Note: the PDK is modified. The flow below ran on IHP SG13G2 with a modified .lib file, in which the cells' delays, pin capacitances and power were randomly rescaled. The results are therefore not those of the original IHP SG13G2. The other PDK files (.lef, .gds, wire RC) are unchanged.

**config.mk**
```make
export PLATFORM = ihp-sg13g2
export DESIGN_NAME = serial_tx_paridade
export DESIGN_NICKNAME = d
export VERILOG_FILES = /design/src/rtl/serial_tx_pkg.sv /design/src/rtl/serial_tx_paridade_gerador_baud.sv /design/src/rtl/serial_tx_paridade.sv
export SDC_FILE = /design/constraint.sdc
export NUM_CORES = 1
export LEC_CHECK = 0
export BUFFER_PORTS_ARGS = -buffer_cell sg13g2_buf_2
export CAP_MARGIN = 20
export CORE_UTILIZATION = 51
export CTS_CLUSTER_SIZE = 5
export DETAILED_ROUTE_END_ITERATION = 16
export LIB_FILES = /design/modified/sg13g2_stdcell_typ_1p20V_25C.lib
export PLACE_DENSITY = 0.82
export SLEW_MARGIN = 10
export SYNTH_ARGS = -nofsm -noshare
export SYNTH_HDL_FRONTEND = slang
export SYNTH_SLANG_ARGS = --single-unit
```
**constraint.sdc**
```tcl
create_clock -name clk -period 1.2 [get_ports clk]
set_input_delay 0.12 -clock clk [delete_from_list [all_inputs] [get_ports clk]]
set_output_delay 0.12 -clock clk [all_outputs]
set_load 0.01 [all_outputs]
```
**src/rtl/serial_tx_pkg.sv**
```systemverilog
`default_nettype none
// ============================================================================
//  Module  : serial_tx_pkg
//  Purpose : Shared types and constants for the serial_tx_paridade transmitter.
//            Holds the frame FSM state encoding, the frame/data bit counts and
//            a helper that sizes the baud counter.
//  Ports   : none (package)
//  Rev     : 1.0  initial release
// ============================================================================
package serial_tx_pkg;

    // Start + 8 data + parity + stop
    localparam int FRAME_BITS = 11;
    localparam int DATA_BITS  = 8;
    localparam int IDX_W      = $clog2(DATA_BITS);

    typedef enum logic [2:0] {
        ST_IDLE   = 3'd0,
        ST_START  = 3'd1,
        ST_DATA   = 3'd2,
        ST_PARITY = 3'd3,
        ST_STOP   = 3'd4
    } state_t;

    // Counter width for a 0..n-1 counter; a single-cycle bit still needs one
    // flop so the counter has a legal, non-zero width.
    function automatic int unsigned cnt_width(input int unsigned n);
        return (n > 1) ? $clog2(n) : 1;
    endfunction

endpackage
`default_nettype wire

```
**src/rtl/serial_tx_paridade_gerador_baud.sv**
```systemverilog
`default_nettype none
// ============================================================================
//  Module  : gerador_baud
//  Purpose : Bit-period timer. Counts 0..CLKS_PER_BIT-1 while enabled and
//            flags the last cycle of each bit period. Held at zero while
//            disabled so every frame starts with a full-length first bit.
//  Ports   : clk      - system clock, rising edge
//            rst      - synchronous active-high reset
//            enable   - count while high, clear while low
//            bit_tick - high on the final cycle of a bit period
//  Rev     : 1.0  initial release
// ============================================================================
module gerador_baud
    import serial_tx_pkg::*;
#(
    parameter int unsigned CLKS_PER_BIT = 16
) (
    input  logic clk,
    input  logic rst,
    input  logic enable,
    output logic bit_tick
);

    localparam int unsigned CNT_W = cnt_width(CLKS_PER_BIT);
    localparam logic [CNT_W-1:0] LAST = CNT_W'(CLKS_PER_BIT - 1);

    logic [CNT_W-1:0] cnt_q;
    logic [CNT_W-1:0] cnt_d;

    always_comb begin
        cnt_d = cnt_q;
        if (!enable || (cnt_q == LAST)) begin
            cnt_d = '0;
        end else begin
            cnt_d = cnt_q + 1'b1;
        end
    end

    always_ff @(posedge clk) begin
        if (rst) begin
            cnt_q <= '0;
        end else begin
            cnt_q <= cnt_d;
        end
    end

    assign bit_tick = enable && (cnt_q == LAST);

endmodule
`default_nettype wire

```
**src/rtl/serial_tx_paridade.sv**
```systemverilog
`default_nettype none
// ============================================================================
//  Module  : serial_tx_paridade
//  Purpose : UART-style transmitter for a byte plus upstream parity. Frame is
//            start(0), 8 data bits LSB first, parity, stop(1); each bit held
//            CLKS_PER_BIT cycles. All outputs are registered.
//  Ports   : clk        - system clock, rising edge
//            rst        - synchronous active-high reset
//            data_in    - byte to transmit
//            parity_in  - even parity of data_in
//            valid_in   - data_in/parity_in valid
//            ready_out  - byte can be accepted this cycle
//            tx_out     - serial line, idle high
//            busy_out   - frame in progress
//            frame_done - one-cycle pulse after the stop bit completes
//  Rev     : 1.0  initial release
// ============================================================================
module serial_tx_paridade
    import serial_tx_pkg::*;
#(
    parameter int unsigned CLKS_PER_BIT = 16,
    parameter bit          PARITY_ODD   = 1'b0
) (
    input  logic                 clk,
    input  logic                 rst,
    input  logic [DATA_BITS-1:0] data_in,
    input  logic                 parity_in,
    input  logic                 valid_in,
    output logic                 ready_out,
    output logic                 tx_out,
    output logic                 busy_out,
    output logic                 frame_done
);

    state_t               state_q, state_d;
    logic [DATA_BITS-1:0] shift_q, shift_d;
    logic                 par_q,   par_d;
    logic [IDX_W-1:0]     idx_q,   idx_d;
    logic                 tx_q,    tx_d;
    logic                 ready_q, ready_d;
    logic                 busy_q,  busy_d;
    logic                 done_q,  done_d;
    logic                 bit_tick;

    // The timer runs exactly while a frame is on the line.
    gerador_baud #(
        .CLKS_PER_BIT (CLKS_PER_BIT)
    ) u_baud (
        .clk      (clk),
        .rst      (rst),
        .enable   (busy_q),
        .bit_tick (bit_tick)
    );

    always_comb begin
        state_d = state_q;
        shift_d = shift_q;
        par_d   = par_q;
        idx_d   = idx_q;
        tx_d    = tx_q;
        ready_d = ready_q;
        busy_d  = busy_q;
        done_d  = 1'b0;

        case (state_q)
            ST_IDLE: begin
                if (valid_in && ready_q) begin
                    shift_d = data_in;
                    par_d   = parity_in ^ PARITY_ODD;
                    idx_d   = '0;
                    tx_d    = 1'b0;
                    ready_d = 1'b0;
                    busy_d  = 1'b1;
                    state_d = ST_START;
                end
            end
            ST_START: begin
                if (bit_tick) begin
                    tx_d    = shift_q[0];
                    shift_d = shift_q >> 1;
                    idx_d   = '0;
                    state_d = ST_DATA;
                end
            end
            ST_DATA: begin
                if (bit_tick) begin
                    if (idx_q == IDX_W'(DATA_BITS - 1)) begin
                        tx_d    = par_q;
                        state_d = ST_PARITY;
                    end else begin
                        // shift_q[0] already holds the next bit to send
                        tx_d    = shift_q[0];
                        shift_d = shift_q >> 1;
                        idx_d   = idx_q + 1'b1;
                    end
                end
            end
            ST_PARITY: begin
                if (bit_tick) begin
                    tx_d    = 1'b1;
                    state_d = ST_STOP;
                end
            end
            ST_STOP: begin
                if (bit_tick) begin
                    ready_d = 1'b1;
                    busy_d  = 1'b0;
                    done_d  = 1'b1;
                    state_d = ST_IDLE;
                end
            end
            default: begin
                tx_d    = 1'b1;
                ready_d = 1'b1;
                busy_d  = 1'b0;
                state_d = ST_IDLE;
            end
        endcase
    end

    always_ff @(posedge clk) begin
        if (rst) begin
            state_q <= ST_IDLE;
            shift_q <= '0;
            par_q   <= 1'b0;
            idx_q   <= '0;
            tx_q    <= 1'b1;
            ready_q <= 1'b1;
            busy_q  <= 1'b0;
            done_q  <= 1'b0;
        end else begin
            state_q <= state_d;
            shift_q <= shift_d;
            par_q   <= par_d;
            idx_q   <= idx_d;
            tx_q    <= tx_d;
            ready_q <= ready_d;
            busy_q  <= busy_d;
            done_q  <= done_d;
        end
    end

    assign tx_out     = tx_q;
    assign ready_out  = ready_q;
    assign busy_out   = busy_q;
    assign frame_done = done_q;

endmodule
`default_nettype wire

```
**ihp-sg13g2_excerpts/config.mk**
```make
# Excerpt of ihp-sg13g2/config.mk
# The design's config.mk overrides what is set with ?=.
export DONT_USE_CELLS += \
sg13g2_lgcp_1 \
sg13g2_sighold \
sg13g2_slgcp_1 \
sg13g2_dfrbp_2
export CORE_MARGIN ?= 17.5
export PLACE_DENSITY ?= 0.65
export MIN_ROUTING_LAYER    ?= Metal2
export MAX_ROUTING_LAYER    ?= Metal5
```
**ihp-sg13g2_excerpts/tech.lef**
```lef
# Excerpt of ihp-sg13g2/lef/sg13g2_tech.lef
LAYER Metal2
  TYPE ROUTING ;
  DIRECTION VERTICAL ;
  PITCH 0.48 ;
  WIDTH 0.20 ;
END Metal2
LAYER Metal3
  TYPE ROUTING ;
  DIRECTION HORIZONTAL ;
  PITCH 0.42 ;
  WIDTH 0.20 ;
END Metal3
LAYER Metal4
  TYPE ROUTING ;
  DIRECTION VERTICAL ;
  PITCH 0.48 ;
  WIDTH 0.20 ;
END Metal4
LAYER Metal5
  TYPE ROUTING ;
  DIRECTION HORIZONTAL ;
  PITCH 0.42 ;
  WIDTH 0.20 ;
END Metal5
# Excerpt of ihp-sg13g2/lef/sg13g2_stdcell.lef
SITE CoreSite
  CLASS CORE ;
  SIZE 0.48 BY 3.78 ;
END CoreSite
```
**ihp-sg13g2_excerpts/setRC.tcl**
```tcl
# Excerpt of ihp-sg13g2/setRC.tcl
# Resistance in kohm and capacitance in pF, per um of wire. Final timing uses extracted values instead.
set_layer_rc -layer Metal2 -resistance 2.53519E-03 -capacitance 1.69121E-04
set_layer_rc -layer Metal3 -resistance 1.54329E-03 -capacitance 1.82832E-04
set_layer_rc -layer Metal4 -resistance 6.31424E-04 -capacitance 1.66454E-04
set_layer_rc -layer Metal5 -resistance 6.84051E-04 -capacitance 8.57431E-05
set_wire_rc -signal -resistance 2.07259E-03 -capacitance 1.73072E-04
set_wire_rc -clock -resistance 2.48603E-03 -capacitance 1.44812E-04
```
**ihp-sg13g2_excerpts/modified/cells.lib**
```liberty
/* modified .lib (not the original values) */
/* An excerpt, not the whole library; the values are the modified ones that the flow read. Cells:
   for some kinds of gate, the type with the most instances after synthesis of run 1. It also covers
   part of the worst setup path after synthesis of run 1. Some of that path's arcs have their delay
   table, with only the index points near the path's slews and loads. The other tables are samples,
   cut to their first index points. Other cells, attributes and tables are omitted. */
/* /design/modified/sg13g2_stdcell_typ_1p20V_25C.lib (modified) */
library (sg13g2_stdcell_typ_1p20V_25C) {
  delay_model : table_lookup;
  capacitive_load_unit (1,pf);
  leakage_power_unit : "1pW";
  time_unit : "1ns";
  voltage_unit : "1V";
  nom_voltage : 1.2;
  power_lut_template (POWER_7x7ds1) {
    variable_1 : input_transition_time;
    variable_2 : total_output_net_capacitance;
  }
  lu_table_template (TIMING_DELAY_7x7ds1) {
    variable_1 : input_net_transition;
    variable_2 : total_output_net_capacitance;
  }
  power_lut_template (passive_POWER_7x1ds1) {
    variable_1 : input_transition_time;
  }
  cell (sg13g2_a21oi_1) {
    area : 9.072;
    cell_leakage_power : 209.493;
    pin (Y) {
      direction : "output";
      function : "!((A1*A2)+B1)";
      max_capacitance : 0.3;
      timing () {
        related_pin : "A1";
        timing_sense : negative_unate;
        timing_type : combinational;
        cell_rise (TIMING_DELAY_7x7ds1) {
          index_1 ("0.0186, 0.0966");
          index_2 ("0.001, 0.0234");
          values ( \
            "0.0408119, 0.155472", \
            "0.0632036, 0.183711" \
          );
        }
      }
    }
    pin (A1) {
      direction : "input";
      capacitance : 0.00304406;
      rise_capacitance : 0.00301578;
      fall_capacitance : 0.00307234;
    }
    pin (A2) {
      direction : "input";
      capacitance : 0.00307998;
      rise_capacitance : 0.00312678;
      fall_capacitance : 0.00303319;
    }
    pin (B1) {
      direction : "input";
      capacitance : 0.00290707;
      rise_capacitance : 0.00297829;
      fall_capacitance : 0.00283587;
    }
  }
  cell (sg13g2_and4_1) {
    area : 14.5152;
    cell_leakage_power : 401.04;
    pin (X) {
      direction : "output";
      function : "(A*B*C*D)";
      max_capacitance : 0.3;
    }
    pin (A) {
      direction : "input";
      capacitance : 0.00232237;
      rise_capacitance : 0.00230927;
      fall_capacitance : 0.00233548;
    }
    pin (B) {
      direction : "input";
      capacitance : 0.00244587;
      rise_capacitance : 0.00247965;
      fall_capacitance : 0.00241208;
    }
    pin (C) {
      direction : "input";
      capacitance : 0.00244137;
      rise_capacitance : 0.00248427;
      fall_capacitance : 0.00239846;
    }
    pin (D) {
      direction : "input";
      capacitance : 0.00244917;
      rise_capacitance : 0.00250132;
      fall_capacitance : 0.002397;
    }
  }
  cell (sg13g2_and4_2) {
    area : 16.3296;
    pin (X) {
      direction : "output";
      function : "(A*B*C*D)";
      max_capacitance : 0.6;
      timing () {
        related_pin : "D";
        timing_sense : positive_unate;
        timing_type : combinational;
        cell_rise (TIMING_DELAY_7x7ds1) {
          index_1 ("0.0966, 0.174");
          index_2 ("0.001, 0.0468");
          values ( \
            "0.237886, 0.358068", \
            "0.264158, 0.385308" \
          );
        }
      }
    }
    pin (A) {
      direction : "input";
      capacitance : 0.0023262;
      rise_capacitance : 0.00231765;
      fall_capacitance : 0.00233475;
    }
    pin (B) {
      direction : "input";
      capacitance : 0.00244273;
      rise_capacitance : 0.00248109;
      fall_capacitance : 0.00240438;
    }
    pin (C) {
      direction : "input";
      capacitance : 0.00244058;
      rise_capacitance : 0.00248801;
      fall_capacitance : 0.00239315;
    }
    pin (D) {
      direction : "input";
      capacitance : 0.00244716;
      rise_capacitance : 0.00250381;
      fall_capacitance : 0.0023905;
    }
  }
  cell (sg13g2_buf_1) {
    area : 7.2576;
    cell_leakage_power : 210.705;
    pin (X) {
      direction : "output";
      function : "A";
      max_capacitance : 0.3;
    }
    pin (A) {
      direction : "input";
      capacitance : 0.00235393;
      rise_capacitance : 0.00238444;
      fall_capacitance : 0.00232341;
    }
  }
  cell (sg13g2_buf_4) {
    area : 14.5152;
    pin (X) {
      direction : "output";
      function : "A";
      max_capacitance : 1.2;
      timing () {
        related_pin : "A";
        timing_sense : positive_unate;
        timing_type : combinational;
        cell_fall (TIMING_DELAY_7x7ds1) {
          index_1 ("0.0186, 0.0966, 0.174");
          index_2 ("0.001, 0.0936");
          values ( \
            "0.0605713, 0.122847", \
            "0.0968497, 0.160103", \
            "0.120789, 0.186066" \
          );
        }
      }
    }
    pin (A) {
      direction : "input";
      capacitance : 0.00385024;
      rise_capacitance : 0.00401357;
      fall_capacitance : 0.00368691;
    }
  }
  cell (sg13g2_dfrbpq_1) {
    area : 48.9888;
    cell_leakage_power : 888.298;
    pin (Q) {
      direction : "output";
      function : "IQ";
      max_capacitance : 0.3;
      timing () {
        related_pin : "CLK";
        timing_sense : non_unate;
        timing_type : rising_edge;
        cell_fall (TIMING_DELAY_7x7ds1) {
          index_1 ("0.0186, 0.0966");
          index_2 ("0.001, 0.0234, 0.039, 0.0648");
          values ( \
            "0.155828, 0.211209, 0.246168, 0.303868", \
            "0.193813, 0.249322, 0.284419, 0.342088" \
          );
        }
      }
    }
    pin (CLK) {
      direction : "input";
      capacitance : 0.00249271;
      rise_capacitance : 0.00267242;
      fall_capacitance : 0.00228306;
      internal_power () {
        rise_power (passive_POWER_7x1ds1) {
          index_1 ("0.0186, 0.0966, 0.174");
          values ( \
            "0.0154655, 0.0149247, 0.0149617" \
          );
        }
      }
    }
    pin (D) {
      direction : "input";
      capacitance : 0.00127766;
      rise_capacitance : 0.00126858;
      fall_capacitance : 0.00128675;
    }
    pin (RESET_B) {
      direction : "input";
      capacitance : 0.00457799;
      rise_capacitance : 0.00458693;
      fall_capacitance : 0.00457054;
    }
    ff (IQ,IQN) {
      clear : "RESET_B'";
      clocked_on : "CLK";
      next_state : "D";
    }
  }
  cell (sg13g2_inv_1) {
    area : 5.4432;
    cell_leakage_power : 141.127;
    pin (Y) {
      direction : "output";
      function : "!(A)";
      max_capacitance : 0.3;
      timing () {
        related_pin : "A";
        timing_sense : negative_unate;
        timing_type : combinational;
        cell_rise (TIMING_DELAY_7x7ds1) {
          index_1 ("0.0186, 0.0966, 0.174");
          index_2 ("0.001, 0.0234");
          values ( \
            "0.0193308, 0.0798031", \
            "0.0374434, 0.119736", \
            "0.0464917, 0.151368" \
          );
        }
      }
    }
    pin (A) {
      direction : "input";
      capacitance : 0.00324022;
      rise_capacitance : 0.0032987;
      fall_capacitance : 0.00318175;
    }
  }
  cell (sg13g2_mux2_1) {
    area : 18.144;
    cell_leakage_power : 411.386;
    pin (X) {
      direction : "output";
      function : "(!S*A0)+(S*A1)";
      max_capacitance : 0.3;
      timing () {
        related_pin : "A0";
        timing_sense : positive_unate;
        timing_type : combinational;
        cell_rise (TIMING_DELAY_7x7ds1) {
          index_1 ("0.0186, 0.0966, 0.174");
          index_2 ("0.001, 0.0234");
          values ( \
            "0.0676534, 0.128128", \
            "0.0980647, 0.158824", \
            "0.118759, 0.180283" \
          );
        }
      }
      internal_power () {
        related_pin : "S";
        rise_power (POWER_7x7ds1) {
          index_1 ("0.0186, 0.0966, 0.174");
          index_2 ("0.001, 0.0234, 0.039");
          values ( \
            "0.0110737, 0.011538, 0.0115715", \
            "0.0109622, 0.011403, 0.0114743", \
            "0.0109242, 0.0112786, 0.0113537" \
          );
        }
      }
    }
    pin (A0) {
      direction : "input";
      capacitance : 0.00239127;
      rise_capacitance : 0.00242779;
      fall_capacitance : 0.00235475;
    }
    pin (A1) {
      direction : "input";
      capacitance : 0.00248076;
      rise_capacitance : 0.00251713;
      fall_capacitance : 0.0024444;
    }
    pin (S) {
      direction : "input";
      capacitance : 0.00434327;
      rise_capacitance : 0.00438307;
      fall_capacitance : 0.00430347;
    }
  }
  cell (sg13g2_nand2_1) {
    area : 7.2576;
    cell_leakage_power : 186.865;
    pin (Y) {
      direction : "output";
      function : "!(A*B)";
      max_capacitance : 0.3;
      timing () {
        related_pin : "A";
        timing_sense : negative_unate;
        timing_type : combinational;
        cell_rise (TIMING_DELAY_7x7ds1) {
          index_1 ("0.0186, 0.0966");
          index_2 ("0.001, 0.0234");
          values ( \
            "0.0313508, 0.119867", \
            "0.0603137, 0.178728" \
          );
        }
      }
    }
    pin (A) {
      direction : "input";
      capacitance : 0.00251076;
      rise_capacitance : 0.00254705;
      fall_capacitance : 0.00247447;
    }
    pin (B) {
      direction : "input";
      capacitance : 0.00259096;
      rise_capacitance : 0.00269355;
      fall_capacitance : 0.00248837;
    }
  }
  cell (sg13g2_nor2_1) {
    area : 7.2576;
    cell_leakage_power : 106.971;
    pin (Y) {
      direction : "output";
      function : "!(A+B)";
      max_capacitance : 0.3;
      internal_power () {
        related_pin : "B";
        rise_power (POWER_7x7ds1) {
          index_1 ("0.0186, 0.0966");
          index_2 ("0.001, 0.0234, 0.039");
          values ( \
            "0.00364995, 0.00433264, 0.00433673", \
            "0.00351364, 0.00391876, 0.00397679" \
          );
        }
      }
    }
    pin (A) {
      direction : "input";
      capacitance : 0.00255417;
      rise_capacitance : 0.00253023;
      fall_capacitance : 0.00257811;
    }
    pin (B) {
      direction : "input";
      capacitance : 0.00245201;
      rise_capacitance : 0.00251393;
      fall_capacitance : 0.00239009;
    }
  }
  cell (sg13g2_nor2_2) {
    area : 10.8864;
    pin (Y) {
      direction : "output";
      function : "!(A+B)";
      max_capacitance : 0.3;
      timing () {
        related_pin : "B";
        timing_sense : negative_unate;
        timing_type : combinational;
        cell_rise (TIMING_DELAY_7x7ds1) {
          index_1 ("0.0186, 0.0966");
          index_2 ("0.0234, 0.039");
          values ( \
            "0.0883923, 0.129028", \
            "0.118585, 0.160133" \
          );
        }
      }
    }
    pin (A) {
      direction : "input";
      capacitance : 0.00487479;
      rise_capacitance : 0.00483638;
      fall_capacitance : 0.00491319;
    }
    pin (B) {
      direction : "input";
      capacitance : 0.00470763;
      rise_capacitance : 0.00483094;
      fall_capacitance : 0.00458431;
    }
  }
  cell (sg13g2_nor3_2) {
    area : 16.3296;
    pin (Y) {
      direction : "output";
      function : "!(A+B+C)";
      max_capacitance : 0.6;
      timing () {
        related_pin : "B";
        timing_sense : negative_unate;
        timing_type : combinational;
        cell_rise (TIMING_DELAY_7x7ds1) {
          index_1 ("0.0186, 0.0966, 0.174");
          index_2 ("0.001, 0.0468");
          values ( \
            "0.0575808, 0.239762", \
            "0.0794268, 0.265654", \
            "0.0923864, 0.288961" \
          );
        }
      }
    }
    pin (A) {
      direction : "input";
      capacitance : 0.00483814;
      rise_capacitance : 0.00478288;
      fall_capacitance : 0.00489339;
    }
    pin (B) {
      direction : "input";
      capacitance : 0.00483151;
      rise_capacitance : 0.00483013;
      fall_capacitance : 0.00483289;
    }
    pin (C) {
      direction : "input";
      capacitance : 0.00468035;
      rise_capacitance : 0.00482425;
      fall_capacitance : 0.00453645;
    }
  }
  cell (sg13g2_o21ai_1) {
    area : 9.072;
    cell_leakage_power : 225.419;
    pin (Y) {
      direction : "output";
      function : "!((A1+A2)*B1)";
      max_capacitance : 0.3;
      timing () {
        related_pin : "A1";
        timing_sense : negative_unate;
        timing_type : combinational;
        cell_fall (TIMING_DELAY_7x7ds1) {
          index_1 ("0.0186, 0.0966");
          index_2 ("0.001, 0.0234, 0.039");
          values ( \
            "0.0681238, 0.207834, 0.302961", \
            "0.107622, 0.259536, 0.35535" \
          );
        }
      }
    }
    pin (A1) {
      direction : "input";
      capacitance : 0.00380985;
      rise_capacitance : 0.00391452;
      fall_capacitance : 0.00370518;
    }
    pin (A2) {
      direction : "input";
      capacitance : 0.00377488;
      rise_capacitance : 0.00398612;
      fall_capacitance : 0.00356364;
    }
    pin (B1) {
      direction : "input";
      capacitance : 0.00362688;
      rise_capacitance : 0.00372857;
      fall_capacitance : 0.00352519;
    }
  }
  cell (sg13g2_or2_1) {
    area : 9.072;
    cell_leakage_power : 309.068;
    pin (X) {
      direction : "output";
      function : "(A+B)";
      max_capacitance : 0.3;
      timing () {
        related_pin : "A";
        timing_sense : positive_unate;
        timing_type : combinational;
        cell_rise (TIMING_DELAY_7x7ds1) {
          index_1 ("0.0186, 0.0966, 0.174");
          index_2 ("0.001, 0.0234");
          values ( \
            "0.0552394, 0.119894", \
            "0.0916598, 0.156827", \
            "0.115147, 0.181167" \
          );
        }
      }
    }
    pin (A) {
      direction : "input";
      capacitance : 0.00261688;
      rise_capacitance : 0.00260686;
      fall_capacitance : 0.00262688;
    }
    pin (B) {
      direction : "input";
      capacitance : 0.00243495;
      rise_capacitance : 0.0024899;
      fall_capacitance : 0.00237999;
    }
  }
  cell (sg13g2_tiehi) {
    area : 7.2576;
    cell_leakage_power : 75.4859;
    pin (L_HI) {
      direction : "output";
      function : "1";
    }
  }
  cell (sg13g2_xnor2_1) {
    area : 14.5152;
    cell_leakage_power : 237.616;
    pin (Y) {
      direction : "output";
      function : "!(A^B)";
      max_capacitance : 0.3;
      timing () {
        related_pin : "A";
        timing_sense : non_unate;
        timing_type : combinational;
        cell_rise (TIMING_DELAY_7x7ds1) {
          index_1 ("0.0186, 0.0966, 0.174");
          index_2 ("0.001, 0.0234, 0.039");
          values ( \
            "0.0462367, 0.158453, 0.234895", \
            "0.0696471, 0.185796, 0.262547", \
            "0.0841901, 0.209412, 0.286827" \
          );
        }
      }
    }
    pin (A) {
      direction : "input";
      capacitance : 0.00449743;
      rise_capacitance : 0.00452398;
      fall_capacitance : 0.00447088;
    }
    pin (B) {
      direction : "input";
      capacitance : 0.00407065;
      rise_capacitance : 0.00408769;
      fall_capacitance : 0.00405361;
    }
  }
}
```
# results with the modified .lib
=== Word-level counts from Yosys, hierarchy flattened ===
Index checks and enable logic that the tools add are counted.

* Add/sub/neg operators: 2
* Eq/ne operators: 13
* Muxes and demuxes: 27
* Bitwise operators: 2
* Reduce and logical (&&, ||, !) cells: 14

{| class="wikitable"
|+ Operators by type and width
! cell !! count
|-
| two-way mux 8 bit || 4
|-
| two-way mux 3 bit || 9
|-
| case mux 8 bit (3 select lines) || 1
|-
| case mux 3 bit (5 select lines) || 1
|-
| inequality test 2 bit (second input constant) || 7
|-
| AND reduction 5 bit || 2
|-
| case mux 3 bit (3 select lines) || 1
|-
| two-way mux 1 bit || 8
|-
| equality test 3 x 2 -> 1 bit (second input constant) || 2
|-
| equality test 3 bit (second input constant) || 2
|-
| case mux 1 bit (3 select lines) || 2
|-
| AND reduction 6 bit || 1
|-
| case mux 1 bit (5 select lines) || 1
|-
| adder 4 x 1 -> 4 bit (second input constant) || 1
|-
| equality test 4 bit (second input constant) || 1
|-
| OR reduction 2 bit || 2
|-
| adder 3 x 1 -> 3 bit (second input constant) || 1
|-
| equality test 3 x 1 -> 1 bit (second input constant) || 1
|-
| zero test 3 bit || 1
|-
| AND reduction 3 bit || 1
|-
| nonzero test 3 bit || 1
|-
| OR reduction 3 bit || 1
|-
| logical AND 1 bit || 2
|-
| inverter 1 bit || 2
|-
| other kinds (3) || 3
|}

* Register bits after elaboration: 23
* Input bits: 12
* Output and inout port bits: 4
* Logic and storage cells: 67

=== Depth between registers and ports, before layout ===
Gate-level depths: netlist of run 1.

* Word-level depth: 4
* Gate-level depth with buffers: 6
* Gate-level depth less buffers: 5

=== By module ===
A second synthesis of run 1 with hierarchy kept.

* Cell total of the unflattened synthesis: 160
* Area total of the unflattened synthesis: 2618.0 µm²

{| class="wikitable"
|+ By module, submodules not included
! module !! times used !! cells an instance !! area an instance (µm²) !! sequential area each (µm²)
|-
| serial_tx_paridade || 1 || 143 || 2298.7 || 930.8
|-
| gerador_baud || 1 || 17 || 319.3 || 196.0
|}

=== Worst setup path after synthesis of run 1 ===
OpenSTA, ideal clock, no wires.

* Path type: reg2reg
* Start point: reg state_q[1]
* End point: reg shift_q[0]
* Data arrival time: 1052 ps
* Required time: 1075 ps
* Setup slack: 23 ps
* Cell stages (with the launch flop): 7
* Clock period less this slack: 1177 ps
* Cells stage by stage: dfrbpq_1 nor2_2 and4_2 o21ai_1 buf_4 nor2b_1 nor3_2

* Longest elaborated chain between the ends: 3
* Elaborated cells on any way between the ends: 10
* Those cells by class: eq/ne (6); mux (1); reduce/logical (3)

{| class="wikitable"
|+ RTL lines
! element !! RTL line !! RTL
|-
| start, declared || serial_tx_paridade.sv:35 || <nowiki>state_t state_q, state_d;</nowiki>
|-
| start signal, assigned || serial_tx_paridade.sv:132 || <nowiki>state_q <= state_d;</nowiki>
|-
| equality test 3 x 2 -> 1 bit (tied with other cells) || serial_tx_paridade.sv:65 || <nowiki>case (state_q)</nowiki>
|-
| inequality test 2 bit (no source line) or nonzero test 3 bit (tied branches) || n/a ||
|-
| AND reduction 5 bit (no source line) || n/a ||
|-
| end signal, assigned || serial_tx_paridade.sv:133 || <nowiki>shift_q <= shift_d;</nowiki>
|-
| end, declared || serial_tx_paridade.sv:36 || <nowiki>logic [DATA_BITS-1:0] shift_q, shift_d;</nowiki>
|}

Parallel ways exist; a longest one is shown, timed or not.
A chain may end at the register's enable or synchronous reset.

=== Final worst setup path of run 1 ===
* Start point: reg idx_q[0]
* End point: reg shift_q[1]

* Longest elaborated chain between the ends: 3

{| class="wikitable"
|+ RTL lines
! element !! RTL line !! RTL
|-
| start, declared || serial_tx_paridade.sv:38 || <nowiki>logic [IDX_W-1:0] idx_q, idx_d;</nowiki>
|-
| start signal, assigned || serial_tx_paridade.sv:135 || <nowiki>idx_q <= idx_d;</nowiki>
|-
| equality test 3 bit || serial_tx_paridade.sv:87 || <nowiki>if (idx_q == IDX_W'(DATA_BITS - 1)) begin</nowiki>
|-
| inequality test 2 bit (no source line) || n/a ||
|-
| AND reduction 5 bit (no source line) || n/a ||
|}

No other way between the ends.

=== The excerpt's cells in the synthesized netlist of run 1 ===
{| class="wikitable"
|+ Cells by type
! cell type !! count !! area of all instances (µm²)
|-
| dfrbpq_1 || 23 || 1126.7
|-
| nor2_1 || 15 || 108.9
|-
| a21oi_1 || 11 || 99.8
|-
| mux2_1 || 9 || 163.3
|-
| nand2_1 || 8 || 58.1
|-
| o21ai_1 || 5 || 45.4
|-
| inv_1 || 4 || 21.8
|-
| xnor2_1 || 3 || 43.5
|-
| buf_1 || 3 || 21.8
|-
| nor3_2 || 2 || 32.7
|-
| and4_1 || 2 || 29.0
|-
| or2_1 || 2 || 18.1
|-
| and4_2 || 1 || 16.3
|-
| buf_4 || 1 || 14.5
|-
| nor2_2 || 1 || 10.9
|-
| tiehi || 1 || 7.3
|-
| other types (13) || 38 || 393.7
|-
| total || 129 || 2211.8
|}

=== Worst setup path after synthesis of run 1, arc by arc ===
OpenSTA, ideal clock, no wires.

* Path type: reg2reg
* Launch clock arrival: 0.0000 ns

{| class="wikitable"
|+ Arc by arc
! cell type !! timing arc !! edges !! input slew (ns) !! fanout !! output load (pF) !! arc delay (ns) !! arrival at the output (ns)
|-
| dfrbpq_1 || CLK -> Q || rise -> fall || 0.0000 || 8 || 0.0266 || 0.2092 || 0.2092
|-
| nor2_2 || B -> Y || fall -> rise || 0.0890 || 9 || 0.0257 || 0.1218 || 0.3310
|-
| and4_2 || D -> X || rise -> rise || 0.1142 || 5 || 0.0161 || 0.2836 || 0.6146
|-
| o21ai_1 || A1 -> Y || rise -> fall || 0.0822 || 6 || 0.0131 || 0.1810 || 0.7956
|-
| buf_4 || A -> X || fall -> fall || 0.1456 || 10 || 0.0243 || 0.1282 || 0.9239
|-
| nor2b_1 || B_N -> Y || fall -> fall || 0.0367 || 1 || 0.0048 || 0.0676 || 0.9915
|-
| nor3_2 || B -> Y || fall -> rise || 0.0264 || 1 || 0.0013 || 0.0608 || 1.0523
|}

* Data arrival time: 1.0523 ns
* Required time: 1.0752 ns
* Setup slack: 0.0228 ns

# results with the modified .lib
==> results.txt, run 1 <==
----------------------------------------------------
[Status]
  Status ... completed

[Yosys]
  Total of flip-flops plus latches after synthesis ... 23
  Average instance area after synthesis ... 17.1 sq um
  Sequential share of the synthesized area ... a little over 50%
  Number of distinct standard cells referenced by the synthesized netlist ... 29
  Leading register cell type out of synthesis ... dfrbpq_1
  Synthesis warning total ... 1
  Post-synthesis instance total ... ~130
  Post-Syn Area ... between 2000 and 2500 sq um

[Pwr]
  Cell internal pwr ... approximately 0.0018 W
  Switching power ... between 0.0002 and 0.0003 W
  Total power ... just over 0.002 W
  Proportion of power drawn by flip-flops and latches ... between 70% and 80%
  Combinational power share ... 10.8%
  LEAKAGE ... ~150 nW
  Power per Cell Area ... between 700 and 800 nW/um^2
  Clock share of power ... between 10% and 20%
  Worst ir drop on vdd ... 0.00506 V
  Switching portion of total power ... about an eighth

[CTS]
  Clock root buffer ... buf_2
  CTS tree ... built
  Number of hold buffers added after CTS ... 0
  Number of buffers between clock root and the deepest sink ... 2
  Total number of H-tree levels ... 2
  Clock Sinks ... 23
  Cts bufs inserted ... 5
  Clock slew at reported path FFs ... 0.07 ns
  Clock latency of the later-clocked register in the worst-skew pair ... between 0.2 and 0.25 ns

[Drt]
  Total routed wirelength ... between 3 and 4 mm
  Routed WL per cell ... between 20 and 25 microns
  WL Metal4 ... roughly 160 microns
  Metal3 routed WL ... around 1.5 mm
  Number of search-and-repair iterations in the first detailed-routing pass ... 4
  Remaining routing DRC violations ... 0
  Routed vias ... 1039
  Mean number of vias per cell ... 5.59
  Remaining antenna violation count ... 0
  Number of DRC violations after detailed-routing iteration 0 ... slightly above 80
  Wl on Metal2 ... around 2.3 mm

[STA]
  Crit path setup slack, layout ... ~0.032 ns
  Count of final max-slew check failures ... 0
  Worst-margin pin slew ... a little under 0.2 ns
  Final Cycle Share ... 97.4%
  Post-route minimum period ... approximately 1.2 ns
  Hold Fails Final Rpt ... 0
  Final TNS setup ... 0 ns
  Worst clock skew ... about 0.014 ns
  Max_slew headroom ... 92.2%
  Number of failing setup endpoints in the final timing report ... 0
  Setup repair after global routing missed its margin ... yes
  Max-fanout violation count ... 0
  Top achievable clock speed ... between 800 and 900 MHz

[Finish]
  Area growth syn-to-layout ... 23.0%
  Number of nets in the layout ... slightly below 200
  Total inserted antenna cells ... 0
  Finished Core Util ... between 60 and 70%
  Most used cells in the layout excluding fill and tap cells ... buf_2 (24), tiehi (23), dfrbpq_1 (17)
  Most common cell after layout, fill and taps aside ... buf_2
  Filler cell count ... between 200 and 250
  Fraction of layout cells with a size suffix above 1 ... 24.7%

[Floorplanning]
  I/O pin cnt ... 16
  Width of the die ... 101 microns
  Die Height ... approximately 100 microns
  TAP cells ... 0
  Row count ... 17
  Core Area ... 4190 sq um
  Total Die Area ... 10200 sq um
  Initial core utilization ... a little over half

[Setup path]
  Ordered cell list for the critical path ... and2_2, nand4_1, o21ai_1, buf_2, nor2b_1, nor3_2
  Dominant delay contributor by cell family on the critical path ... simple AND/OR/NAND/NOR gates
  Cell with the largest stage delay on the worst path ... nand4_1
  Worst R2R Path Depth ... 6
  Endpoint of the worst-slack reg-to-reg timing path ... shift_q[1]
  CP Capture Type ... flop
  Crit Path Max Fanout ... 7
  Reg-to-reg setup timing slack ... approximately 0.032 ns
  Data required time at the worst endpoint ... about 1.3 ns
  Endpoint arrival time on the critical path ... roughly 1.3 ns
  Critical Path Max Stage Delay ... ~0.23 ns
  Reg2Reg Launch Point ... idx_q[0]
  Category of the worst setup path launch point ... flop
  Worst path bufs/invs ... 1
  Critical path class ... flop to flop

[Placed design]
  Routability cong. ... approximately 0.47
  Post-DP HPWL ... between 2 and 3 mm
  Worst setup timing slack at the placement stage ... -0.0226 ns
  Number of I/O port buffers ... 15

[Min path]
  Worst hold path startpoint ... rst
  Endpoint, Worst Hold ... shift_q[1]
  Worst min-delay path class ... primary input to flop
  Worst hold path cell count ... 2

[GRT]
  Initial antenna violation count ... 0
  Global-route wire length before repair ... ~6.0 mm
  Number of global-route vias before repair ... 1046
  Tot GR Track Use ... 5.38%
  Global-route congestion overflow total ... 0
  Maximum number of pins on one net before global-route repair ... 9

[Run]
  Max Cap Viol ... 0

----------------------------------------------------
## layout make-up
cell class / instances / area, sq um / area share, %
tie: 23 / 167 / 6.14
sequential: 23 / 1140 / 41.8
clock buffer: 6 / 54.4 / 2.00
timing repair buffer: 33 / 272 / 10.0
multi-input combinational: 97 / 1070 / 39.2
inverter: 4 / 21.8 / 0.801
## worst max-delay path by stage
| stage | end | cells past startpoint | slack, ns | startpoint |
|---|---|---|---|---|
| 6_report | shift_q[1] | 6 | 0.03 | idx_q[0] |
| 5_1_grt | shift_q[1] | 6 | -0.07 | idx_q[0] |
| 4_1_cts | shift_q[6] | 6 | 0.009 | idx_q[0] |
| 3_5_place_dp | shift_q[7] | 6 | -0.02 | state_q[2] |
| 3_3_place_gp | shift_q[7] | 6 | -0.006 | state_q[2] |
| 2_1_floorplan | shift_q[0] | 6 | 0.02 | state_q[1] |
## stage by stage
step / std cells / hold slack [ns] / cell area, sq um
2_1_floorplan: 151 / 0.242 / 2370
5_1_grt: 186 / 0.0547 / 2720
3_5_place_dp: 176 / 0.262 / 2570
6_report: 186 / 0.0702 / 2720
4_1_cts: 182 / 0.0660 / 2640
3_3_place_gp: 176 / 0.264 / 2570
## cell usage after synthesis, drive strengths merged (4+ instances only)
library cell  count  share of area [%]
a21oi            11                4.5
buf               4                1.6
dfrbpq           23                 51
inv               4               0.98
mux2             10                8.3
nand2             8                2.6
nand3             5                2.1
nand4             4                2.0
nor2             16                5.4
nor2b            10                4.1
nor3              7                3.5
o21ai             5                2.1
## sequential cells by signal, summed over array words and instances, names as in the netlist
| register | count |
|---|---|
| idx_q | 3 |
| state_q | 3 |
| shift_q | 8 |
| u_baud.cnt_q | 4 |
| ready_out | 1 |
| frame_done | 1 |
| tx_out | 1 |
| par_q | 1 |
| busy_out | 1 |
## logic make-up (layout without fill, tap and decap cells)
group / Yosys count / count (layout) / share of synthesized area [%]
AOI/OAI and AO/OA: 19 / 19 / 8.45
xor gates and xnor gates: 5 / 5 / 3.28
buffers and inverters: 8 / 43 / 2.63
DFF: 23 / 23 / 50.9
muxes: 10 / 10 / 8.29
other: 1 / 23 / 0.328
and+or+nand+nor: 63 / 63 / 26.1
## repair_timing
item,4_1_cts,5_1_grt
pin swaps,2,8
setup endpoints to repair,7,11
resized for setup,4,13
setup buffers,0,4
## worst reg2reg max path, stage by stage, from the launching register on
cell      delay, ns
dfrbpq_2       0.22
and2_2         0.14
nand4_1        0.23
o21ai_1        0.16
buf_2          0.15
nor2b_1        0.11
nor3_2         0.04
## metal layers
| metal | global-route usage [%] | part of all wire (%) | vias up |
|---|---|---|---|
| Metal2 | 15.7 | 58 | 448 |
| Metal1 | - | - | 555 |
| Metal4 | 0 | 4.1 | 0 |
| Metal5 | 0 | 0 | - |
| Metal3 | 7.08 | 38 | 36 |
## power groups by stage
stage	Sequential (W)	Clock, W	Combinational (W)
5_1_grt	0.00154	0.000327	0.000241
4_1_cts	0.00153	0.000301	0.000211
2_1_floorplan	0.00155	0	0.000154
3_3_place_gp	0.00156	0	0.000202
3_5_place_dp	0.00156	0	0.000207
6_report	0.00154	0.000296	0.000223
(Power assumes the default switching activity.)
==> inputs of run 2 (changes only) <==
--- a/config.mk
+++ b/config.mk
@@ -12,6 +12,7 @@
 export DETAILED_ROUTE_END_ITERATION = 16
 export LIB_FILES = /design/modified/sg13g2_stdcell_typ_1p20V_25C.lib
 export PLACE_DENSITY = 0.82
+export RECOVER_POWER = 25
 export SLEW_MARGIN = 10
 export SYNTH_ARGS = -nofsm -noshare
 export SYNTH_HDL_FRONTEND = slang
# results with the modified .lib
==> results.txt, run 2 (same netlist as run 1, synthesis figures left out) <==
----------------------------------------------------
[Status]
  Status ... completed

[CTS]
  Total number of H-tree levels ... 2 (unchanged)
  Clock latency of the later-clocked register in the worst-skew pair ... 0.21 ns (about the same)
  Clock root buffer ... buf_2
  Number of buffers between clock root and the deepest sink ... 2 (unchanged)
  CTS tree ... built
  Clock Sinks ... 23 (unchanged)
  Cts bufs inserted ... 5 (unchanged)
  Clock slew at reported path FFs ... 0.06 ns (about the same)

[GRT]
  Global-route wire length before repair ... 5.98 mm (unchanged)
  Global-route congestion overflow total ... 0 (unchanged)
  Initial antenna violation count ... 0 (unchanged)
  Maximum number of pins on one net before global-route repair ... 9 (unchanged)
  Number of global-route vias before repair ... 1046 (unchanged)
  Tot GR Track Use ... 5.38% (unchanged)

[Finish]
  Area growth syn-to-layout ... 22.7%
  Fraction of layout cells with a size suffix above 1 ... 23.1% (-1.6 points)
  Non-filler cells in the finished layout ... 186 (unchanged)
  Largest registers ... shift_q: 8 flops, u_baud.cnt_q: 4 flops
  Register containing the most flip-flops in the final layout ... shift_q
  Most used cells in the layout excluding fill and tap cells ... tiehi (23), buf_2 (21), buf_1 (18)
  Number of flip-flops in the largest register ... 8 (unchanged)
  Number of nets in the layout ... 199 (unchanged)
  Total inserted antenna cells ... 0 (unchanged)
  Most common cell after layout, fill and taps aside ... tiehi

[Pwr]
  Switching power ... 0.000259 W (-1.1%)
  Switching portion of total power ... 12.6% (-0.11 points)
  Cell internal pwr ... 0.00179 W (about the same)
  Proportion of power drawn by flip-flops and latches ... 75.0% (+0.2 points)
  Worst ir drop on vdd ... 0.00493 V (-2.4%)
  Clock share of power ... 14.3% (about the same)
  Power per Cell Area ... 756 nW/um^2 (about the same)
  Combinational power share ... 10.7% (about the same)
  LEAKAGE ... 146 nW (about the same)

[Setup path]
  Cell with the largest stage delay on the worst path ... nand4_1
  Critical Path Max Stage Delay ... 0.23 ns (about the same)
  Data required time at the worst endpoint ... 1.29 ns (about the same)
  Ordered cell list for the critical path ... and2_2, nand4_1, o21ai_1, buf_2, nor2b_1, nor3_2
  Critical path class ... flop to flop
  Endpoint arrival time on the critical path ... 1.25 ns (about the same)
  Dominant delay contributor by cell family on the critical path ... simple AND/OR/NAND/NOR gates
  CP Capture Type ... flop
  Crit Path Max Fanout ... 7 (unchanged)
  Worst path bufs/invs ... 1 (unchanged)
  Category of the worst setup path launch point ... flop

[Drt]
  Metal3 routed WL ... 1.47 mm (unchanged)
  Routed vias ... 1035 (-0.38%)
  Routed WL per cell ... 20.9 microns (-0.18%)
  WL Metal4 ... 215 microns (+35%)
  Mean number of vias per cell ... 5.56 (-0.38%)
  Remaining routing DRC violations ... 0 (unchanged)
  Number of DRC violations after detailed-routing iteration 0 ... 62 (-24%)
  Total routed wirelength ... 3.88 mm (-0.18%)
  Wl on Metal2 ... 2.20 mm (-2.8%)
  Remaining antenna violation count ... 0 (unchanged)
  Number of search-and-repair iterations in the first detailed-routing pass ... 4 (unchanged)

[Placed design]
  Number of I/O port buffers ... 15 (unchanged)
  Routability cong. ... 0.471 (unchanged)
  Post-DP HPWL ... 2.91 mm (unchanged)
  Number of cells in the design after placement ... 176 (unchanged)

[STA]
  Worst clock skew ... 0.0105 ns (-0.00341 ns)
  Top achievable clock speed ... 862 MHz (+0.73%)
  Final Cycle Share ... 96.7% (-0.71 points)
  Count of final max-slew check failures ... 0 (unchanged)
  Final TNS setup ... 0 ns (unchanged)
  Hold Fails Final Rpt ... 0 (unchanged)
  Number of failing setup endpoints in the final timing report ... 0 (unchanged)
  Worst-margin pin slew ... 0.195 ns (-0.0000534 ns)
  WHS ... 0.0702 ns (+0.0000162 ns)
  Max_slew headroom ... 92.2% (about the same)
  Setup repair after global routing missed its margin ... yes
  Max-fanout violation count ... 0 (unchanged)
  Post-route minimum period ... 1.16 ns (-0.00847 ns)

[Floorplanning]
  Row count ... 17 (unchanged)
  I/O pin cnt ... 16 (unchanged)
  Die Height ... 101 microns (unchanged)
  Total Die Area ... 10200 sq um (unchanged)
  Width of the die ... 101 microns (unchanged)
  TAP cells ... 0 (unchanged)
  Initial core utilization ... 52.7% (unchanged)
  Core Area ... 4190 sq um (unchanged)

[Min path]
  Worst min-delay path class ... primary input to flop

[Run]
  Max Cap Viol ... 0 (unchanged)

----------------------------------------------------
[run 2: power groups by stage]
stage | logic [W] | registers [W] | clock network, W
floorplan | 0.000154 | 0.00155 | 0
global placement | 0.000202 | 0.00156 | 0
detailed placement | 0.000207 | 0.00156 | 0
CTS | 0.000211 | 0.00153 | 0.000301
global route | 0.000239 | 0.00154 | 0.000327
finish | 0.000221 | 0.00154 | 0.000293
[run 2: path summary, 6_finish.rpt]
check               endpoint  cells after the start  slack [ns]  startpoint
setup / recovery  shift_q[1]                      6        0.04    idx_q[0]
hold / removal    shift_q[1]                      2        0.07         rst
setup reg to reg  shift_q[1]                      6        0.04    idx_q[0]
hold reg to reg     idx_q[1]                      2        0.28    idx_q[1]
[run 2: worst register-to-register path: cells and delay by family, from the launching register on]
family,cells,stage delay [ns]
compound gates,1,0.16
buf+inv,1,0.15
flops,1,0.21
simple gates,4,0.52
[run 2: what timing repair did]
action | CTS | global route
setup endpoints to repair | 7 | 11
hold buffers | 0 | 0
setup buffers | 0 | 4
gates cloned | 0 | 0
pin swaps | 2 | 8
gates resized for setup | 4 | 13
[run 2: cell type report]
class                           instances  area (sq um)
Fill cell                             233          1480
Sequential cell                        23          1140
Tie cell                               23           167
Inverter                                4          21.8
Clock buffer                            6          54.4
Multi-Input combinational cell         97          1070
Timing Repair Buffer                   33           267
[run 2: layer usage]
layer	vias up	track usage, %	part of all wire (%)
Metal2	440	15.7	57
Metal1	555	-	-
Metal3	40	7.08	38
Metal5	-	0	0
Metal4	0	0	5.5
[run 2: metrics by stage]
stage / util (%) / setup WS, ns / power (W) / area (sq um)
floorplan: - / 0.0228 / 0.00171 / 2370
global placement: 61.4 / -0.00556 / 0.00176 / 2570
detailed placement: 61.4 / -0.0226 / 0.00177 / 2570
CTS: 62.9 / 0.00875 / 0.00204 / 2640
global route: 64.7 / -0.0678 / 0.00211 / 2710
finish: 64.7 / 0.0401 / 0.00205 / 2710
==> inputs of run 3 (changes only) <==
--- a/config.mk
+++ b/config.mk
@@ -7,13 +7,14 @@
 export LEC_CHECK = 0
 export BUFFER_PORTS_ARGS = -buffer_cell sg13g2_buf_2
 export CAP_MARGIN = 20
-export CORE_UTILIZATION = 51
+export CORE_UTILIZATION = 53
 export CTS_CLUSTER_SIZE = 5
 export DETAILED_ROUTE_END_ITERATION = 16
 export LIB_FILES = /design/modified/sg13g2_stdcell_typ_1p20V_25C.lib
-export PLACE_DENSITY = 0.82
+export PLACE_DENSITY = 0.83
 export RECOVER_POWER = 25
 export SLEW_MARGIN = 10
 export SYNTH_ARGS = -nofsm -noshare
 export SYNTH_HDL_FRONTEND = slang
+export SYNTH_HIERARCHICAL = 1
 export SYNTH_SLANG_ARGS = --single-unit
# results with the modified .lib
==> results.txt, run 3 <==
----------------------------------------------------
[CTS]
  Clock root buffer ... buf_4
  Clock slew at reported path FFs ... 0.04 ns (-0.02 ns)
  Clock Sinks ... 23 (unchanged)
  CTS tree ... built
  Number of hold buffers added after CTS ... 0 (unchanged)
  Total number of H-tree levels ... 2 (unchanged)
  Clock latency of the later-clocked register in the worst-skew pair ... 0.18 ns (-0.03 ns)
  Number of buffers between clock root and the deepest sink ... 2 (unchanged)
  Cts bufs inserted ... 5 (unchanged)

[Yosys]
  Number of distinct standard cells referenced by the synthesized netlist ... 29 (unchanged)
  Synthesis warning total ... 4 (+3)
  Average instance area after synthesis ... 16.4 sq um (-4.6%)
  Cell accounting for the most synthesized area ... dfrbpq_1
  Synth area leaders ... dfrbpq_1 (43%), nand3b_1 (7.3%), buf_8 (6.3%), a221oi_1 (5.0%), nand3_1 (3.8%)
  Leading register cell type out of synthesis ... dfrbpq_1
  Synth top area share ... 43.0% (-7.9 points)
  Top cells by count, synth ... dfrbpq_1 (23), nand3b_1 (15), nand3_1 (11)
  Most common cell in the synthesized netlist ... dfrbpq_1
  Post-Syn Area ... 2620 sq um (+18%)
  Total of flip-flops plus latches after synthesis ... 23 (unchanged)
  Sequential share of the synthesized area ... 43.0% (-7.9 points)
  Post-synthesis instance total ... 160 (+24%)

[Min path]
  Worst hold path cell count ... 3 (+1)
  Worst min-delay path class ... primary input to flop
  Worst hold path startpoint ... valid_in
  Endpoint, Worst Hold ... ready_out

[Drt]
  Routed vias ... 1355 (+31%)
  Total routed wirelength ... 4.78 mm (+23%)
  Number of DRC violations after detailed-routing iteration 0 ... 230 (+270%)
  Wl on Metal2 ... 2.67 mm (+21%)
  Routed WL per cell ... 21.0 microns (+0.78%)
  Remaining antenna violation count ... 0 (unchanged)
  Remaining routing DRC violations ... 0 (unchanged)
  WL Metal4 ... 222 microns (+3.3%)
  Mean number of vias per cell ... 5.97 (+7.3%)
  Number of search-and-repair iterations in the first detailed-routing pass ... 4 (unchanged)
  Metal3 routed WL ... 1.89 mm (+28%)

[Setup path]
  Reg-to-reg setup timing slack ... -0.05 ns (-0.09 ns)
  Ordered cell list for the critical path ... nand3_1, nor2_2, nand4_1, buf_2, buf_1, a21oi_1, mux2_1
  Endpoint of the worst-slack reg-to-reg timing path ... shift_q[7]
  Worst path bufs/invs ... 2 (+1)
  Dominant delay contributor by cell family on the critical path ... simple AND/OR/NAND/NOR gates
  Critical path class ... flop to flop
  Data required time at the worst endpoint ... 1.27 ns (-0.02 ns)
  Crit Path Max Fanout ... 3 (-4)
  Reg2Reg Launch Point ... u_baud/cnt_q[2]
  Cell with the largest stage delay on the worst path ... dfrbpq_1
  Endpoint arrival time on the critical path ... 1.31 ns (+0.06 ns)
  CP Capture Type ... flop
  Worst R2R Path Depth ... 7 (+1)
  Category of the worst setup path launch point ... flop
  Critical Path Max Stage Delay ... 0.19 ns (-0.04 ns)

[STA]
  Number of failing setup endpoints in the final timing report ... 9 (+9)
  Max-fanout violation count ... 0 (unchanged)
  Max_slew headroom ... 87.3% (-4.9 points)
  Setup repair after global routing missed its margin ... yes
  Count of final max-slew check failures ... 0 (unchanged)
  WHS ... 0.172 ns (+0.102 ns)
  Top achievable clock speed ... 803 MHz (-6.9%)
  Worst-margin pin slew ... 0.318 ns (+0.123 ns)
  Final TNS setup ... -0.174 ns (-0.174 ns)
  Hold Fails Final Rpt ... 0 (unchanged)
  Worst clock skew ... 0.00382 ns (-0.00670 ns)
  Post-route minimum period ... 1.25 ns (+0.0855 ns)
  Final Cycle Share ... 104% (+7.1 points)
  Crit path setup slack, layout ... -0.0454 ns (-0.0855 ns)

[Floorplanning]
  Total Die Area ... 11100 sq um (+9.0%)
  Row count ... 18 (+1)
  TAP cells ... 0 (unchanged)
  Width of the die ... 105 microns (+4.4%)
  Initial core utilization ... 55.3% (+2.6 points)
  Die Height ... 105 microns (+4.4%)
  I/O pin cnt ... 16 (unchanged)
  Core Area ... 4740 sq um (+13%)

[GRT]
  Global-route congestion overflow total ... 0 (unchanged)
  Global-route wire length before repair ... 7.91 mm (+32%)
  Number of global-route vias before repair ... 1354 (+29%)
  Maximum number of pins on one net before global-route repair ... 9 (unchanged)
  Initial antenna violation count ... 0 (unchanged)
  Tot GR Track Use ... 6.42% (+1.0 points)

[Finish]
  Total inserted antenna cells ... 0 (unchanged)
  Largest registers ... shift_q: 8 flops, u_baud/cnt_q: 4 flops
  Finished Core Util ... 65.1% (+0.43 points)
  Register containing the most flip-flops in the final layout ... shift_q
  Filler cell count ... 237 (+1.7%)
  Most common cell after layout, fill and taps aside ... buf_1
  Area growth syn-to-layout ... 17.8%
  Most used cells in the layout excluding fill and tap cells ... buf_1 (35), tiehi (23), dfrbpq_1 (22)
  Fraction of layout cells with a size suffix above 1 ... 15.0% (-8.1 points)
  Number of nets in the layout ... 238 (+20%)
  Number of flip-flops in the largest register ... 8 (unchanged)

[Pwr]
  Power per Cell Area ... 684 nW/um^2 (-9.6%)
  Total power ... 0.00211 W (+2.8%)
  LEAKAGE ... 173 nW (+19%)
  Worst ir drop on vdd ... 0.00568 V (+15%)

[Placed design]
  Number of I/O port buffers ... 15 (unchanged)
  Worst setup timing slack at the placement stage ... -0.0206 ns (+0.00202 ns)
  Post-DP HPWL ... 3.44 mm (+18%)
  Routability cong. ... 0.478 (+1.4%)

[Run]
  Max Cap Viol ... 0 (unchanged)

[Status]
  Violated checks ... negative setup slack
  Status ... complete, but fails checks

----------------------------------------------------
## run 3: where the power goes
part / switching [W] / total [W] / internal, W
logic: 0.0000796 / 0.000167 / 0.0000873
registers: 0.0000157 / 0.00152 / 0.00150
clock network: 0.000159 / 0.000426 / 0.000267
total: 0.000254 / 0.00211 / 0.00185
## run 3: stage by stage
stage	area, sq um	std cells
2_1_floorplan	2780	181
3_3_place_gp	2880	207
3_5_place_dp	2880	207
4_1_cts	3050	225
5_1_grt	3080	227
6_report	3080	227
## run 3: cells by family after synthesis
family | share of synthesized area (%)
XOR/XNOR | 2.77
other | 0.554
buffers and inverters | 11.0
AND/OR/NAND/NOR | 27.9
multiplexers | 1.39
AO/OA/AOI/OAI | 13.4
flip-flops | 43.0
## run 3: worst max-delay path by stage
stage	startpoint	end	slack, ns	cells after the start
after floorplan	u_baud/cnt_q[0]	shift_q[1]	-0.008	8
after detailed placement	u_baud/cnt_q[2]	idx_q[0]	-0.02	7
after CTS	u_baud/cnt_q[1]	shift_q[6]	0.01	7
after global placement	u_baud/cnt_q[2]	idx_q[0]	0.02	7
after global routing	u_baud/cnt_q[2]	shift_q[7]	-0.14	7
final	u_baud/cnt_q[2]	shift_q[7]	-0.05	7
## run 3: area by class of cell
type	count	area, sq um	area share [%]
multi-input cells	114	1210	39.1
tie cells	23	167	5.41
repair buffers	52	446	14.5
inverters	7	39.9	1.29
clock buffers	8	96.2	3.12
flip-flops and latches	23	1130	36.6
## run 3: repair_timing
item / CTS / global route
gates resized for setup: 2 / 5
pin swaps: 2 / 11
setup endpoints to repair: 4 / 14
setup buffers: 10 / 7
cloned: 0 / 0
hold endpoints to repair: 0 / 0
## run 3: worst min-delay path, cell delays in order
cell,delay (ns)
buf_2,0.06
a22oi_1,0.05
or2_1,0.10
## run 3: per-layer routing
metal	track usage (%)	part of all wire (%)
Metal5	0	0
Metal4	0	4.6
Metal3	9.15	39
Metal2	17.6	56
